==> config.mk <==
export PLATFORM = ihp-sg13g2
export DESIGN_NAME = cdc_fifo_reader_flat
export DESIGN_NICKNAME = d
export VERILOG_FILES = /design/src/rtl/cdc_fifo_reader_pkg.sv /design/src/rtl/cdc_fifo_reader_if.sv /design/src/rtl/cdc_fifo_reader_ring.sv /design/src/rtl/cdc_fifo_reader.sv /design/src/flat_wrapper.sv
export SDC_FILE = /design/constraint.sdc
export NUM_CORES = 1
export LEC_CHECK = 0
export CORE_MARGIN = 24
export CORE_UTILIZATION = 45
export CTS_CLUSTER_SIZE = 8
export DETAILED_ROUTE_END_ITERATION = 12
export DONT_BUFFER_PORTS = 1
export PLACE_DENSITY = 0.73
export SYNTH_ARGS = -nofsm -noshare
export SYNTH_HDL_FRONTEND = slang
export SYNTH_SLANG_ARGS = --single-unit
export TNS_END_PERCENT = 20
==> constraint.sdc <==
create_clock -name clk -period 2.2 [get_ports clk]
set_input_delay 0.22 -clock clk [delete_from_list [all_inputs] [get_ports clk]]
set_output_delay 0.22 -clock clk [all_outputs]
set_load 0.005 [all_outputs]
==> src/rtl/cdc_fifo_reader_pkg.sv <==
// Shared constants and helpers for the clock-crossing FIFO read-side logic.
package cdc_fifo_pkg;

    localparam int STATS_WIDTH      = 32;
    localparam int MIN_READER_DEPTH = 2;

    // Local buffer depth must be a power of two so the pointers wrap for free.
    function automatic bit depth_ok(input int d);
        return (d >= MIN_READER_DEPTH) && ((d & (d - 1)) == 0);
    endfunction

endpackage

==> src/rtl/cdc_fifo_reader_if.sv <==
// FIFO read-side and downstream stream signals of the FIFO reader.
interface cdc_fifo_reader_if #(
    parameter int DATA_W = 32
);

    logic [DATA_W-1:0] fifo_read_data;
    logic              fifo_read_valid;
    logic              fifo_read_ack;
    logic [DATA_W-1:0] out_data;
    logic              out_valid;
    logic              out_ready;

    // slave: the reader block; master: the FIFO plus downstream consumer.
    modport slave (
        input  fifo_read_data,
        input  fifo_read_valid,
        input  out_ready,
        output fifo_read_ack,
        output out_data,
        output out_valid
    );

    modport master (
        output fifo_read_data,
        output fifo_read_valid,
        output out_ready,
        input  fifo_read_ack,
        input  out_data,
        input  out_valid
    );

endinterface

==> src/rtl/cdc_fifo_reader_ring.sv <==
// Single-clock ring buffer: register array, wrapping pointers and occupancy count.
module sync_ring_buffer
    import cdc_fifo_pkg::*;
#(
    parameter  int DATA_W = 32,
    parameter  int DEPTH  = 4,
    localparam int PTR_W  = $clog2(DEPTH),
    localparam int CNT_W  = PTR_W + 1
) (
    input  logic              clk,
    input  logic              reset,
    input  logic              push,
    input  logic [DATA_W-1:0] push_data,
    input  logic              pop,
    output logic [DATA_W-1:0] rd_data,
    output logic [CNT_W-1:0]  count
);

    typedef logic [DATA_W-1:0] data_t;
    typedef logic [PTR_W-1:0]  ptr_t;
    typedef logic [CNT_W-1:0]  count_t;

    data_t  mem_q [DEPTH];
    ptr_t   wr_ptr_q, wr_ptr_d;
    ptr_t   rd_ptr_q, rd_ptr_d;
    count_t count_q, count_d;

    always_comb begin
        wr_ptr_d = wr_ptr_q;
        rd_ptr_d = rd_ptr_q;
        count_d  = count_q;
        if (push) wr_ptr_d = wr_ptr_q + ptr_t'(1);
        if (pop)  rd_ptr_d = rd_ptr_q + ptr_t'(1);
        case ({push, pop})
            2'b10:   count_d = count_q + count_t'(1);
            2'b01:   count_d = count_q - count_t'(1);
            default: count_d = count_q;
        endcase
    end

    always_ff @(posedge clk or posedge reset) begin
        if (reset) begin
            wr_ptr_q <= '0;
            rd_ptr_q <= '0;
            count_q  <= '0;
        end else begin
            wr_ptr_q <= wr_ptr_d;
            rd_ptr_q <= rd_ptr_d;
            count_q  <= count_d;
        end
    end

    // Storage carries no reset: contents are only observed while count is non-zero.
    always_ff @(posedge clk) begin
        if (push) mem_q[wr_ptr_q] <= push_data;
    end

    assign rd_data = mem_q[rd_ptr_q];
    assign count   = count_q;

    a_depth_ok: assert property (@(posedge clk) depth_ok(DEPTH));
    a_no_overflow: assert property (@(posedge clk) disable iff (reset)
        !(push && (count_q == count_t'(DEPTH))));
    a_no_underflow: assert property (@(posedge clk) disable iff (reset)
        !(pop && (count_q == '0)));

endmodule

==> src/rtl/cdc_fifo_reader.sv <==
// Read-side adapter turning the FIFO's look-ahead ack protocol into a valid/ready stream.
// Optional CDC_FIFO_READER_STATS_EN adds word_count and stall_count outputs.
module cdc_fifo_reader
    import cdc_fifo_pkg::*;
#(
    parameter int DATA_W = 32,
    parameter int DEPTH  = 4
) (
    input logic               clk,
    input logic               reset,
    cdc_fifo_reader_if.slave  bus
`ifdef CDC_FIFO_READER_STATS_EN
    ,
    output logic [STATS_WIDTH-1:0] word_count,
    output logic [STATS_WIDTH-1:0] stall_count
`endif
);

    localparam int PTR_W = $clog2(DEPTH);
    localparam int CNT_W = PTR_W + 1;

    typedef logic [DATA_W-1:0] data_t;
    typedef logic [CNT_W-1:0]  count_t;

    logic   ack_q, ack_d;
    logic   land;
    logic   pop;
    count_t count;
    count_t fill;
    data_t  rd_data;

    // Ack looks only at local occupancy; out_ready never reaches fifo_read_ack.
    always_comb begin
        land  = bus.fifo_read_valid & ack_q;
        fill  = count + count_t'(land);
        ack_d = ~reset & (fill < count_t'(DEPTH));
    end

    always_ff @(posedge clk or posedge reset) begin
        if (reset) ack_q <= 1'b0;
        else       ack_q <= ack_d;
    end

    assign bus.fifo_read_ack = ack_d;
    assign bus.out_valid     = (count != '0);
    assign bus.out_data      = rd_data;
    assign pop               = bus.out_valid & bus.out_ready;

    sync_ring_buffer #(
        .DATA_W (DATA_W),
        .DEPTH  (DEPTH)
    ) u_buf (
        .clk       (clk),
        .reset     (reset),
        .push      (land),
        .push_data (bus.fifo_read_data),
        .pop       (pop),
        .rd_data   (rd_data),
        .count     (count)
    );

`ifdef CDC_FIFO_READER_STATS_EN
    typedef logic [STATS_WIDTH-1:0] stat_t;

    stat_t word_count_q, word_count_d;
    stat_t stall_count_q, stall_count_d;

    function automatic stat_t sat_inc(input stat_t v);
        return (&v) ? v : v + stat_t'(1);
    endfunction

    // A stall is upstream data waiting while the local buffer is full.
    always_comb begin
        word_count_d  = pop ? word_count_q + stat_t'(1) : word_count_q;
        stall_count_d = stall_count_q;
        if ((count == count_t'(DEPTH)) && bus.fifo_read_valid)
            stall_count_d = sat_inc(stall_count_q);
    end

    always_ff @(posedge clk or posedge reset) begin
        if (reset) begin
            word_count_q  <= '0;
            stall_count_q <= '0;
        end else begin
            word_count_q  <= word_count_d;
            stall_count_q <= stall_count_d;
        end
    end

    assign word_count  = word_count_q;
    assign stall_count = stall_count_q;
`endif

endmodule

==> src/flat_wrapper.sv <==
// flat-port wrapper written by rule: the top's interface ports become plain ports
module cdc_fifo_reader_flat import cdc_fifo_pkg::*;
#(
    parameter int DATA_W = 32,
    parameter int DEPTH  = 4
)
  (clk, reset, bus_fifo_read_data, bus_fifo_read_valid, bus_out_ready, bus_fifo_read_ack, bus_out_data, bus_out_valid);
  cdc_fifo_reader_if #(.DATA_W(DATA_W)) bus_i ();
  input logic clk;
  input logic reset;
  input wire logic [$bits(bus_i.fifo_read_data)-1:0] bus_fifo_read_data;
  input wire logic [$bits(bus_i.fifo_read_valid)-1:0] bus_fifo_read_valid;
  input wire logic [$bits(bus_i.out_ready)-1:0] bus_out_ready;
  output wire logic [$bits(bus_i.fifo_read_ack)-1:0] bus_fifo_read_ack;
  output wire logic [$bits(bus_i.out_data)-1:0] bus_out_data;
  output wire logic [$bits(bus_i.out_valid)-1:0] bus_out_valid;
  assign bus_i.fifo_read_data = bus_fifo_read_data;
  assign bus_i.fifo_read_valid = bus_fifo_read_valid;
  assign bus_i.out_ready = bus_out_ready;
  assign bus_fifo_read_ack = bus_i.fifo_read_ack;
  assign bus_out_data = bus_i.out_data;
  assign bus_out_valid = bus_i.out_valid;
  cdc_fifo_reader #(.DATA_W(DATA_W), .DEPTH(DEPTH)) u_core (.clk(clk), .reset(reset), .bus(bus_i));
endmodule
==> reports/metrics.cfg, run 1 <==
[outcome]
status = complete, but fails checks
violations = fanout limit

[critical_path]
arrival_ns = 1.42
startpoint_type = flop
end_kind = primary output
slowest_stage = dfrbpq_1
crit_chain = buf_2 > mux4_1
crit_fanout = 8
slowest_delay_ns = 0.42
r2r_cells = 4
worst_ep_required_time_ns = 1.98
path_class = reg -> out

[power]
total_leakage_power_uw = 0.725
vdd_drop_max_mv = 4.04
cellPowerDensity_nw_per_um2 = 774
total_power_uw = 10800

[routing]
via_per_inst = 5.73
dr_total_vias = 3382
drtPass1Iterations = 5
wl_per_cell_um = 31.8
drt-total-wl_um = 18700
drc = 0
drtIter0Drc = 164
detail-route-antenna-nets = 0

[final_layout]
fill_cells = 1116
drive_gt1_share_pct = 10.3
fin_util_pct = 59.1
layout_commonest_cell = dfrbpq_1
fin_cells = 590
area_delta_synth_final_pct = 26.9
layout_common_cells = 136 x dfrbpq_1, 128 x tiehi, 127 x mux2_1, 37 x dlygate4sd3_1, 34 x buf_8
nets = 620
antenna_cells = 0

[floorplan]
coreArea_um2 = 23700
dieArea_um2 = 41800
rows = 40
dieWidth_um = 204
pin_count = 70
start_util_pct = 46.6
tapCellCount = 0
die_h_um = 204

[clocking]
cts_buffer_depth = 3
htree_levels = 5
cts_hold_buf = 35
cts_buffers = 49
clock_latency_ns = 0.37
cts_tree = done
cts_num_sinks = 136
root_buffer = buf_8
cts_resized = 0
cts_setup_buffers = 0
clk_pin_slew_ns = 0.03

[synthesis]
syn_inst = 362
syn_avg_cell_area_um2 = 30.4
synth_cell_type_count = 26
ys_ff_latch = 136
syn_area_um2 = 11000
yosysSeqAreaShare_pct = 60.5
synthTopCellsByArea = dfrbpq_1 60%, mux2_1 21%, mux4_1 11%
yosysWarnings = 1
synthDominantCellAreaShare_pct = 60.5
yosysTopAreaCell = dfrbpq_1
ys.flop_type = dfrbpq_1

[hold_path]
holdPathStages = 2
hp-class = in -> reg

[global_route]
grt_pass1_vias = 3863
overflow = 0
grt_usage_pct = 6.25
grt_pass1_wl_um = 28900
grt_max_degree = 17
antenna_found_initial = 0

[timing]
fanout_violations = 1
slew_viol_final = 0
fin_setup_tns_ns = 0
hold_viol = 0
layout_min_cycle_time_ns = 1.64
max_clock_freq_ghz = 0.608
slew_headroom_pct = 78.5
finalClockSkew_ns = 0.0165
tightest_slew_ns = 0.540
rsz0062_at_grt = no
final-setup-viol-count = 0
final_min_period_over_clock_period_pct = 74.7

[place]
dp_hpwl_um = 13300
portBuffers = 0
gp_congestion = 0.501
dp.cells = 496

[job]
maxCapViolations = 0

## logic make-up after synthesis
kind of cell           share of synthesized area, %
other                                        0.0659
XOR/XNOR                                      0.790
AO/OA/AOI/OAI                                 0.313
flip-flops                                     60.5
multiplexers                                   32.3
buffers and inverters                          3.67
AND/OR/NAND/NOR                                2.35
## area by class of cell
class	count	area [um^2]	share of cell area (%)
clock inverters	8	43.5	0.312
repair buffers	71	884	6.32
multi-input cells	196	3940	28.2
tie cells	128	929	6.65
inverters	2	10.9	0.0779
clock buffers	49	1500	10.8
flip-flops and latches	136	6660	47.7
## metal layers
| layer | GRT usage, % | routed length, um | up-vias |
|---|---|---|---|
| Metal5 | 0 | 0 | - |
| Metal4 | 0 | 63 | 0 |
| Metal3 | 10.1 | 8240 | 15 |
| Metal2 | 15.4 | 10400 | 1551 |
| Metal1 | - | - | 1816 |
## cells in the mapped netlist, types with 2 or more instances
library cell / number
inv_1: 2
nand2b_1: 4
nand4_1: 3
buf_1: 8
buf_4: 6
dfrbpq_1: 136
nand3_1: 6
mux2_2: 2
buf_8: 9
mux4_1: 32
xnor2_1: 6
buf_2: 4
a21o_1: 2
mux2_1: 127
nor2_1: 3
and3_1: 2
## state kept, by name (all words and copies together) (netlist names)
| register | cells |
|---|---|
| u_core.u_buf.count | 3 |
| u_core.u_buf.rd_ptr_q | 2 |
| u_core.u_buf.wr_ptr_q | 2 |
| u_core.u_buf.mem_q | 128 |
| u_core.ack_q | 1 |
## power by group
group	internal [uW]	total, uW	switching, uW
clock network	2160	3080	913
logic	1470	2280	807
registers	5010	5470	452
## worst paths after layout
check,endpoint,from,slack [ns]
setup / recovery,bus_out_data[20],u_core.u_buf.rd_ptr_q[0],0.56
hold / removal,u_core.u_buf.count[1],bus_out_ready,0.02
setup reg to reg,u_core.u_buf.mem_q[3][8],u_core.ack_q,0.77
hold reg to reg,u_core.u_buf.mem_q[1][17],u_core.u_buf.mem_q[1][17],0.31
max in group asynchronous,u_core.u_buf.count[1],reset,2.02
min in group asynchronous,u_core.u_buf.count[0],reset,0.16
## critical path, delay by kind of cell (launching register included)
| kind | cells | cell delay, ns |
|---|---|---|
| buf+inv | 1 | 0.31 |
| mux | 1 | 0.32 |
| flops | 1 | 0.42 |
## through the flow
step	setup WS, ns	area, um^2	hold WS [ns]
2_1_floorplan	1.24	11900	0.291
3_3_place_gp	0.754	11800	0.308
3_5_place_dp	0.698	11800	0.309
4_1_cts	0.506	13900	0.00294
5_1_grt	0.441	14000	0.000513
6_report	0.557	14000	0.0193
No activity file was read; power rests on OpenSTA's default activity.
==> run 2, diff against run 1 <==
--- a/config.mk
+++ b/config.mk
@@ -10,7 +10,7 @@
 export CTS_CLUSTER_SIZE = 8
 export DETAILED_ROUTE_END_ITERATION = 12
 export DONT_BUFFER_PORTS = 1
-export PLACE_DENSITY = 0.73
+export PLACE_DENSITY = 0.76
 export SYNTH_ARGS = -nofsm -noshare
 export SYNTH_HDL_FRONTEND = slang
 export SYNTH_SLANG_ARGS = --single-unit
==> constraint.sdc (replaced) <==
create_clock -name clk -period 1.4 [get_ports clk]
set_input_delay 0.14 -clock clk [delete_from_list [all_inputs] [get_ports clk]]
set_output_delay 0.14 -clock clk [all_outputs]
set_load 0.005 [all_outputs]
==> run 2 against run 1 <==
  * Flip-flop and latch count stayed put
  * Worst setup slack worse by 0.46 ns
  * Sequential share of layout area is 0.33 points lower
  * The flow still finishes with violations (fanout limit)
  * Sequential power is 57% higher
  * Largest cell class unchanged
  * Utilization is 0.42 points higher
  * Clock-buffer cell count stayed put
  * Final cell count is 0.34% higher
  * Cell area is 0.71% higher
  * Highest routed layer unchanged
  * Via count is 0.35% lower
  * Register-to-register slack worse by 0.58 ns
==> reports/metrics.cfg, run 2 (synthesis gave the netlist of run 1 again) <==
[outcome]
status = complete, but fails checks
violations = fanout limit

[critical_path]
arrival_ns = 1.16  ; -0.26 ns
worst_ep_required_time_ns = 1.26  ; -0.72 ns
startpoint_type = flop
end_kind = primary output
path_class = reg -> out
crit_fanout = 7  ; -1

[routing]
drtPass1Iterations = 4  ; -1
wl_per_cell_um = 31.1  ; -2.1%
wl_metal2_um = 10000  ; -3.8%
detail-route-antenna-nets = 0  ; unchanged
wl_metal4_um = 84  ; +33%
drtIter0Drc = 111  ; -32%
dr_total_vias = 3370  ; -0.35%
highest_layer = Metal4
wl_metal3_um = 8280  ; +0.47%
drt-total-wl_um = 18400  ; -1.8%
drc = 0  ; unchanged
via_per_inst = 5.69  ; -0.69%

[floorplan]
dieWidth_um = 204  ; unchanged
coreArea_um2 = 23700  ; unchanged
dieArea_um2 = 41800  ; unchanged
die_h_um = 204  ; unchanged
tapCellCount = 0  ; unchanged
start_util_pct = 46.6  ; unchanged
rows = 40  ; unchanged
pin_count = 70  ; unchanged

[final_layout]
drive_gt1_share_pct = 12.2  ; +1.8 points
top_register = u_core.u_buf.mem_q
fin_util_pct = 59.5  ; +0.42 points
area_delta_synth_final_pct = 27.8
nets = 622  ; +0.32%
layout_commonest_cell = dfrbpq_1
largest_reg_flops = 128  ; unchanged
antenna_cells = 0  ; unchanged
layout_common_cells = 135 x dfrbpq_1, 128 x tiehi, 127 x mux2_1, 38 x buf_8, 36 x dlygate4sd3_1

[clocking]
clock_latency_ns = 0.37  ; about the same
cts_buffers = 49  ; unchanged
htree_levels = 5  ; unchanged
root_buffer = buf_8
clk_pin_slew_ns = 0.02  ; about the same
cts_setup_buffers = 0  ; unchanged
cts_num_sinks = 136  ; unchanged
cts_tree = done
cts_buffer_depth = 3  ; unchanged

[global_route]
antenna_found_initial = 0  ; unchanged
overflow = 0  ; unchanged
grt_pass1_wl_um = 28600  ; -0.85%
grt_usage_pct = 6.16  ; -0.088 points
grt_max_degree = 17  ; unchanged
grt_pass1_vias = 3872  ; +0.23%

[place]
gp_congestion = 0.501  ; about the same
dp_hpwl_um = 13300  ; -0.55%
portBuffers = 0  ; unchanged

[power]
vdd_drop_max_mv = 12.5  ; +210%
total_leakage_power_uw = 0.723  ; -0.30%
cellPowerDensity_nw_per_um2 = 1210  ; +56%
total_power_uw = 17000  ; +57%

[timing]
final_min_period_over_clock_period_pct = 92.8
tightest_slew_ns = 0.277  ; -0.263 ns
max_clock_freq_ghz = 0.769
slew_headroom_pct = 89.0  ; +10 points
final-setup-viol-count = 0  ; unchanged
layout_min_cycle_time_ns = 1.30
fanout_violations = 1  ; unchanged
hold_ws_ns = 0.0525  ; +0.0332 ns
rsz0062_at_grt = no
fin_setup_tns_ns = 0  ; unchanged
slew_viol_final = 0  ; unchanged
finalClockSkew_ns = 0.00861  ; -0.00786 ns
hold_viol = 0  ; unchanged

[job]
maxCapViolations = 0  ; unchanged

[hold_path]
hp-class = in -> reg

==> run 2: cell count changes in the layout (fill, tap and decap cells not counted), sizes merged <==
cell         change
dlygate4sd3      -1
buf              +3
==> run 2: power breakdown <==
part,internal (uW),switching [uW]
Combinational,2370,1290
Clock,3400,1390
Sequential,7880,697
Total,13600,3370
==> run 2: through the flow <==
step	setup slack (ns)	cells	area, um^2
finish	0.100	592	14100
global route	0.000567	592	14100
CTS	0.00457	592	14100
detailed placement	0.173	499	11900
global placement	0.230	499	11900
floorplan	0.447	489	11900
==> run 2: timing repair <==
action,in CTS,in global routing
pin swaps,0,0
hold endpoints to repair,136,0
gates resized for setup,2,3
endpoints found under the setup margin,9,14
hold buffers,36,0
==> run 2: critical path, cell delays in order (launching register included) <==
cell	delay, ns
dfrbpq_1	0.29
buf_4	0.20
buf_1	0.13
mux4_1	0.18
==> run 2: layout make-up <==
type                            count  area (um^2)
Timing Repair Buffer               73          982
Sequential cell                   136         6660
Clock buffer                       49         1500
Multi-Input combinational cell    196         3940
Fill cell                        1106         9580
Inverter                            2         10.9
Tie cell                          128          929
Clock inverter                      8         43.5
==> run 2: per-layer routing <==
metal   up-vias  global-route usage (%)
Metal5        -                       0
Metal1     1815                       -
Metal3       21                    9.99
Metal4        0                       0
Metal2     1534                    15.2
==> run 2: final timing paths <==
kind,from,endpoint,slack [ns],cells past startpoint
setup reg to reg,u_core.ack_q,u_core.u_buf.mem_q[2][14],0.19,4
hold / removal,bus_fifo_read_valid,u_core.u_buf.count[1],0.05,3
setup / recovery,u_core.u_buf.rd_ptr_q[1],bus_out_data[28],0.10,3
hold reg to reg,u_core.u_buf.mem_q[2][17],u_core.u_buf.mem_q[2][17],0.31,1
max in group asynchronous,reset,u_core.u_buf.wr_ptr_q[0],1.29,1
min in group asynchronous,reset,u_core.ack_q,0.09,1
==> run 3, diff against run 2 <==
--- a/config.mk
+++ b/config.mk
@@ -10,8 +10,7 @@
 export CTS_CLUSTER_SIZE = 8
 export DETAILED_ROUTE_END_ITERATION = 12
 export DONT_BUFFER_PORTS = 1
-export PLACE_DENSITY = 0.76
+export PLACE_DENSITY = 0.73
 export SYNTH_ARGS = -nofsm -noshare
 export SYNTH_HDL_FRONTEND = slang
 export SYNTH_SLANG_ARGS = --single-unit
-export TNS_END_PERCENT = 20
==> constraint.sdc (replaced) <==
create_clock -name clk -period 1.2 [get_ports clk]
set_input_delay 0.12 -clock clk [delete_from_list [all_inputs] [get_ports clk]]
set_output_delay 0.12 -clock clk [all_outputs]
set_load 0.005 [all_outputs]
==> run 3 against run 2 <==
  * The flow still finishes with violations (fanout limit)
  * Largest power group unchanged
  * Highest routed layer unchanged
  * Sequential share of layout area down 1.2 points
  * Clock skew up 0.0025 ns
  * Critical path depth unchanged
  * First-iteration DRC count up 12%
==> reports/metrics.cfg, run 3 (synthesis gave the netlist of run 1 again) <==
[outcome]
status = complete, but fails checks
violations = fanout limit

[final_layout]
fill_cells = 1051  ; -5.0%
nets = 628  ; +0.96%
multi_input_area_um2 = 3950  ; about the same
drive_gt1_share_pct = 15.4  ; +3.2 points
top_register = u_core.u_buf.mem_q
area_delta_synth_final_pct = 31.1
layout_commonest_cell = dfrbpq_1
largest_reg_flops = 128  ; unchanged
antenna_cells = 0  ; unchanged
register_area_um2 = 6670  ; about the same
layout_common_cells = 134 x dfrbpq_1, 128 x tiehi, 127 x mux2_1, 52 x buf_8, 36 x dlygate4sd3_1

[routing]
drtPass1Iterations = 4  ; unchanged
wl_per_cell_um = 31.0  ; -0.35%
drc = 0  ; unchanged
via_per_inst = 5.67  ; -0.42%
detail-route-antenna-nets = 0  ; unchanged
drt-total-wl_um = 18500  ; +0.66%
drtIter0Drc = 124  ; +12%
dr_total_vias = 3390  ; +0.59%

[global_route]
grt_pass1_wl_um = 28800  ; +0.48%
antenna_found_initial = 0  ; unchanged
grt_max_degree = 17  ; unchanged
overflow = 0  ; unchanged
grt_usage_pct = 6.18  ; +0.021 points
grt_pass1_vias = 3938  ; +1.7%

[place]
dp_hpwl_um = 13400  ; +0.67%
post-place-ws_ns = 0.0751  ; -0.0975 ns
portBuffers = 0  ; unchanged
gp_congestion = 0.497  ; -0.78%

[clocking]
cts_buffer_depth = 3  ; unchanged
clk_pin_slew_ns = 0.03  ; about the same
cts_buffers = 49  ; unchanged
root_buffer = buf_8
htree_levels = 5  ; unchanged
cts_num_sinks = 136  ; unchanged
cts_tree = done
clock_latency_ns = 0.37  ; about the same

[power]
vdd_drop_max_mv = 12.1  ; -2.6%
pwr-share-comb_pct = 22.9  ; +1.4 points
swShare_pct = 19.8  ; about the same
p_seq_share_pct = 49.4  ; -1.0 points
cellPowerDensity_nw_per_um2 = 1400  ; +16%
total_leakage_power_uw = 0.718  ; -0.73%
p_sw_uw = 4010  ; +19%
total_power_uw = 20200  ; +19%
pwr-share-clk_pct = 27.7  ; -0.4 points
p_int_uw = 16200  ; +19%

[floorplan]
rows = 40  ; unchanged
start_util_pct = 46.6  ; unchanged
pin_count = 70  ; unchanged
die_h_um = 204  ; unchanged
dieArea_um2 = 41800  ; unchanged
dieWidth_um = 204  ; unchanged
coreArea_um2 = 23700  ; unchanged
tapCellCount = 0  ; unchanged

[timing]
tightest_slew_ns = 0.222  ; -0.0555 ns
layout_min_cycle_time_ns = 1.13
rsz0062_at_grt = yes
slew_headroom_pct = 91.2  ; +2.2 points
fin_setup_tns_ns = 0  ; unchanged
slew_viol_final = 0  ; unchanged
final-setup-viol-count = 0  ; unchanged
fin_ws_ns = 0.0659  ; -0.0345 ns
finalClockSkew_ns = 0.0111  ; +0.00247 ns
final_min_period_over_clock_period_pct = 94.5
hold_viol = 0  ; unchanged
fanout_violations = 1  ; unchanged
max_clock_freq_ghz = 0.882

[job]
maxCapViolations = 0  ; unchanged

[critical_path]
reg2reg_setup_slack_ns = 0.07  ; -0.12 ns
end_kind = primary output
startpoint_type = flop
worst_ep_required_time_ns = 1.08  ; -0.18 ns
arrival_ns = 1.01  ; -0.15 ns
path_class = reg -> out
crit_fanout = 5  ; -2

[hold_path]
hp-class = in -> reg

run 3: cell count changes in the layout (fill, tap and decap cells not counted):
cell | previous run | this run
dfrbpq_1 | 135 | 134
nor2_1 | 3 | 2
buf_4 | 4 | 5
dfrbpq_2 | 1 | 2
buf_1 | 20 | 8
buf_2 | 8 | 9
buf_16 | 16 | 18
buf_8 | 38 | 52
nor2_2 | 1 | 2
run 3: per-stage QoR:
| stage | std cells | util [%] | area, um^2 | hold slack (ns) |
|---|---|---|---|---|
| floorplan | 489 | - | 11900 | 0.191 |
| global placement | 505 | 51.3 | 12100 | 0.229 |
| detailed placement | 505 | 51.3 | 12100 | 0.222 |
| CTS | 598 | 60.7 | 14400 | 0.0458 |
| global route | 598 | 61.0 | 14400 | 0.0496 |
| finish | 598 | 61.0 | 14400 | 0.0576 |
run 3: worst max-delay path: stages (launching register included):
cell	delay (ns)
dfrbpq_2	0.20
buf_8	0.10
buf_8	0.09
mux4_1	0.25
run 3: area by class of cell:
class	instances	area share [%]
Tie cell	128	6.43
Inverter	2	0.0754
Timing Repair Buffer	79	9.27
Multi-Input combinational cell	196	27.3
Sequential cell	136	46.2
Clock inverter	8	0.302
Clock buffer	49	10.4
run 3: power by group through the flow:
stage | Combinational [uW] | Clock, uW | Sequential (uW)
2_1_floorplan | 3550 | 0 | 9680
3_3_place_gp | 4290 | 0 | 9970
3_5_place_dp | 4360 | 0 | 10100
4_1_cts | 4620 | 5680 | 10000
5_1_grt | 5010 | 5920 | 10200
6_report | 4640 | 5610 | 10000
run 3: worst paths after layout:
check,start,to,depth (start not counted)
setup / recovery,u_core.u_buf.rd_ptr_q[0],bus_out_data[6],3
hold / removal,bus_fifo_read_valid,u_core.u_buf.count[2],3
setup reg to reg,u_core.ack_q,u_core.u_buf.mem_q[2][21],5
hold reg to reg,u_core.u_buf.mem_q[3][12],u_core.u_buf.mem_q[3][12],1
max in group asynchronous,reset,u_core.u_buf.wr_ptr_q[0],1
min in group asynchronous,reset,u_core.u_buf.rd_ptr_q[1],1
run 3: repair_timing:
action,CTS,global route
setup buffers,0,0
cloned,0,0
endpoints found under the setup margin,31,30
hold buffers,36,0
gates resized for setup,11,10
endpoints found under the hold margin,136,0
run 3: layer usage:
metal	GRT usage (%)	wire length, um	vias to the layer above
Metal1	-	-	1830
Metal2	14.9	10100	1545
Metal3	10.3	8420	15
Metal4	0	42	0
Metal5	0	0	-
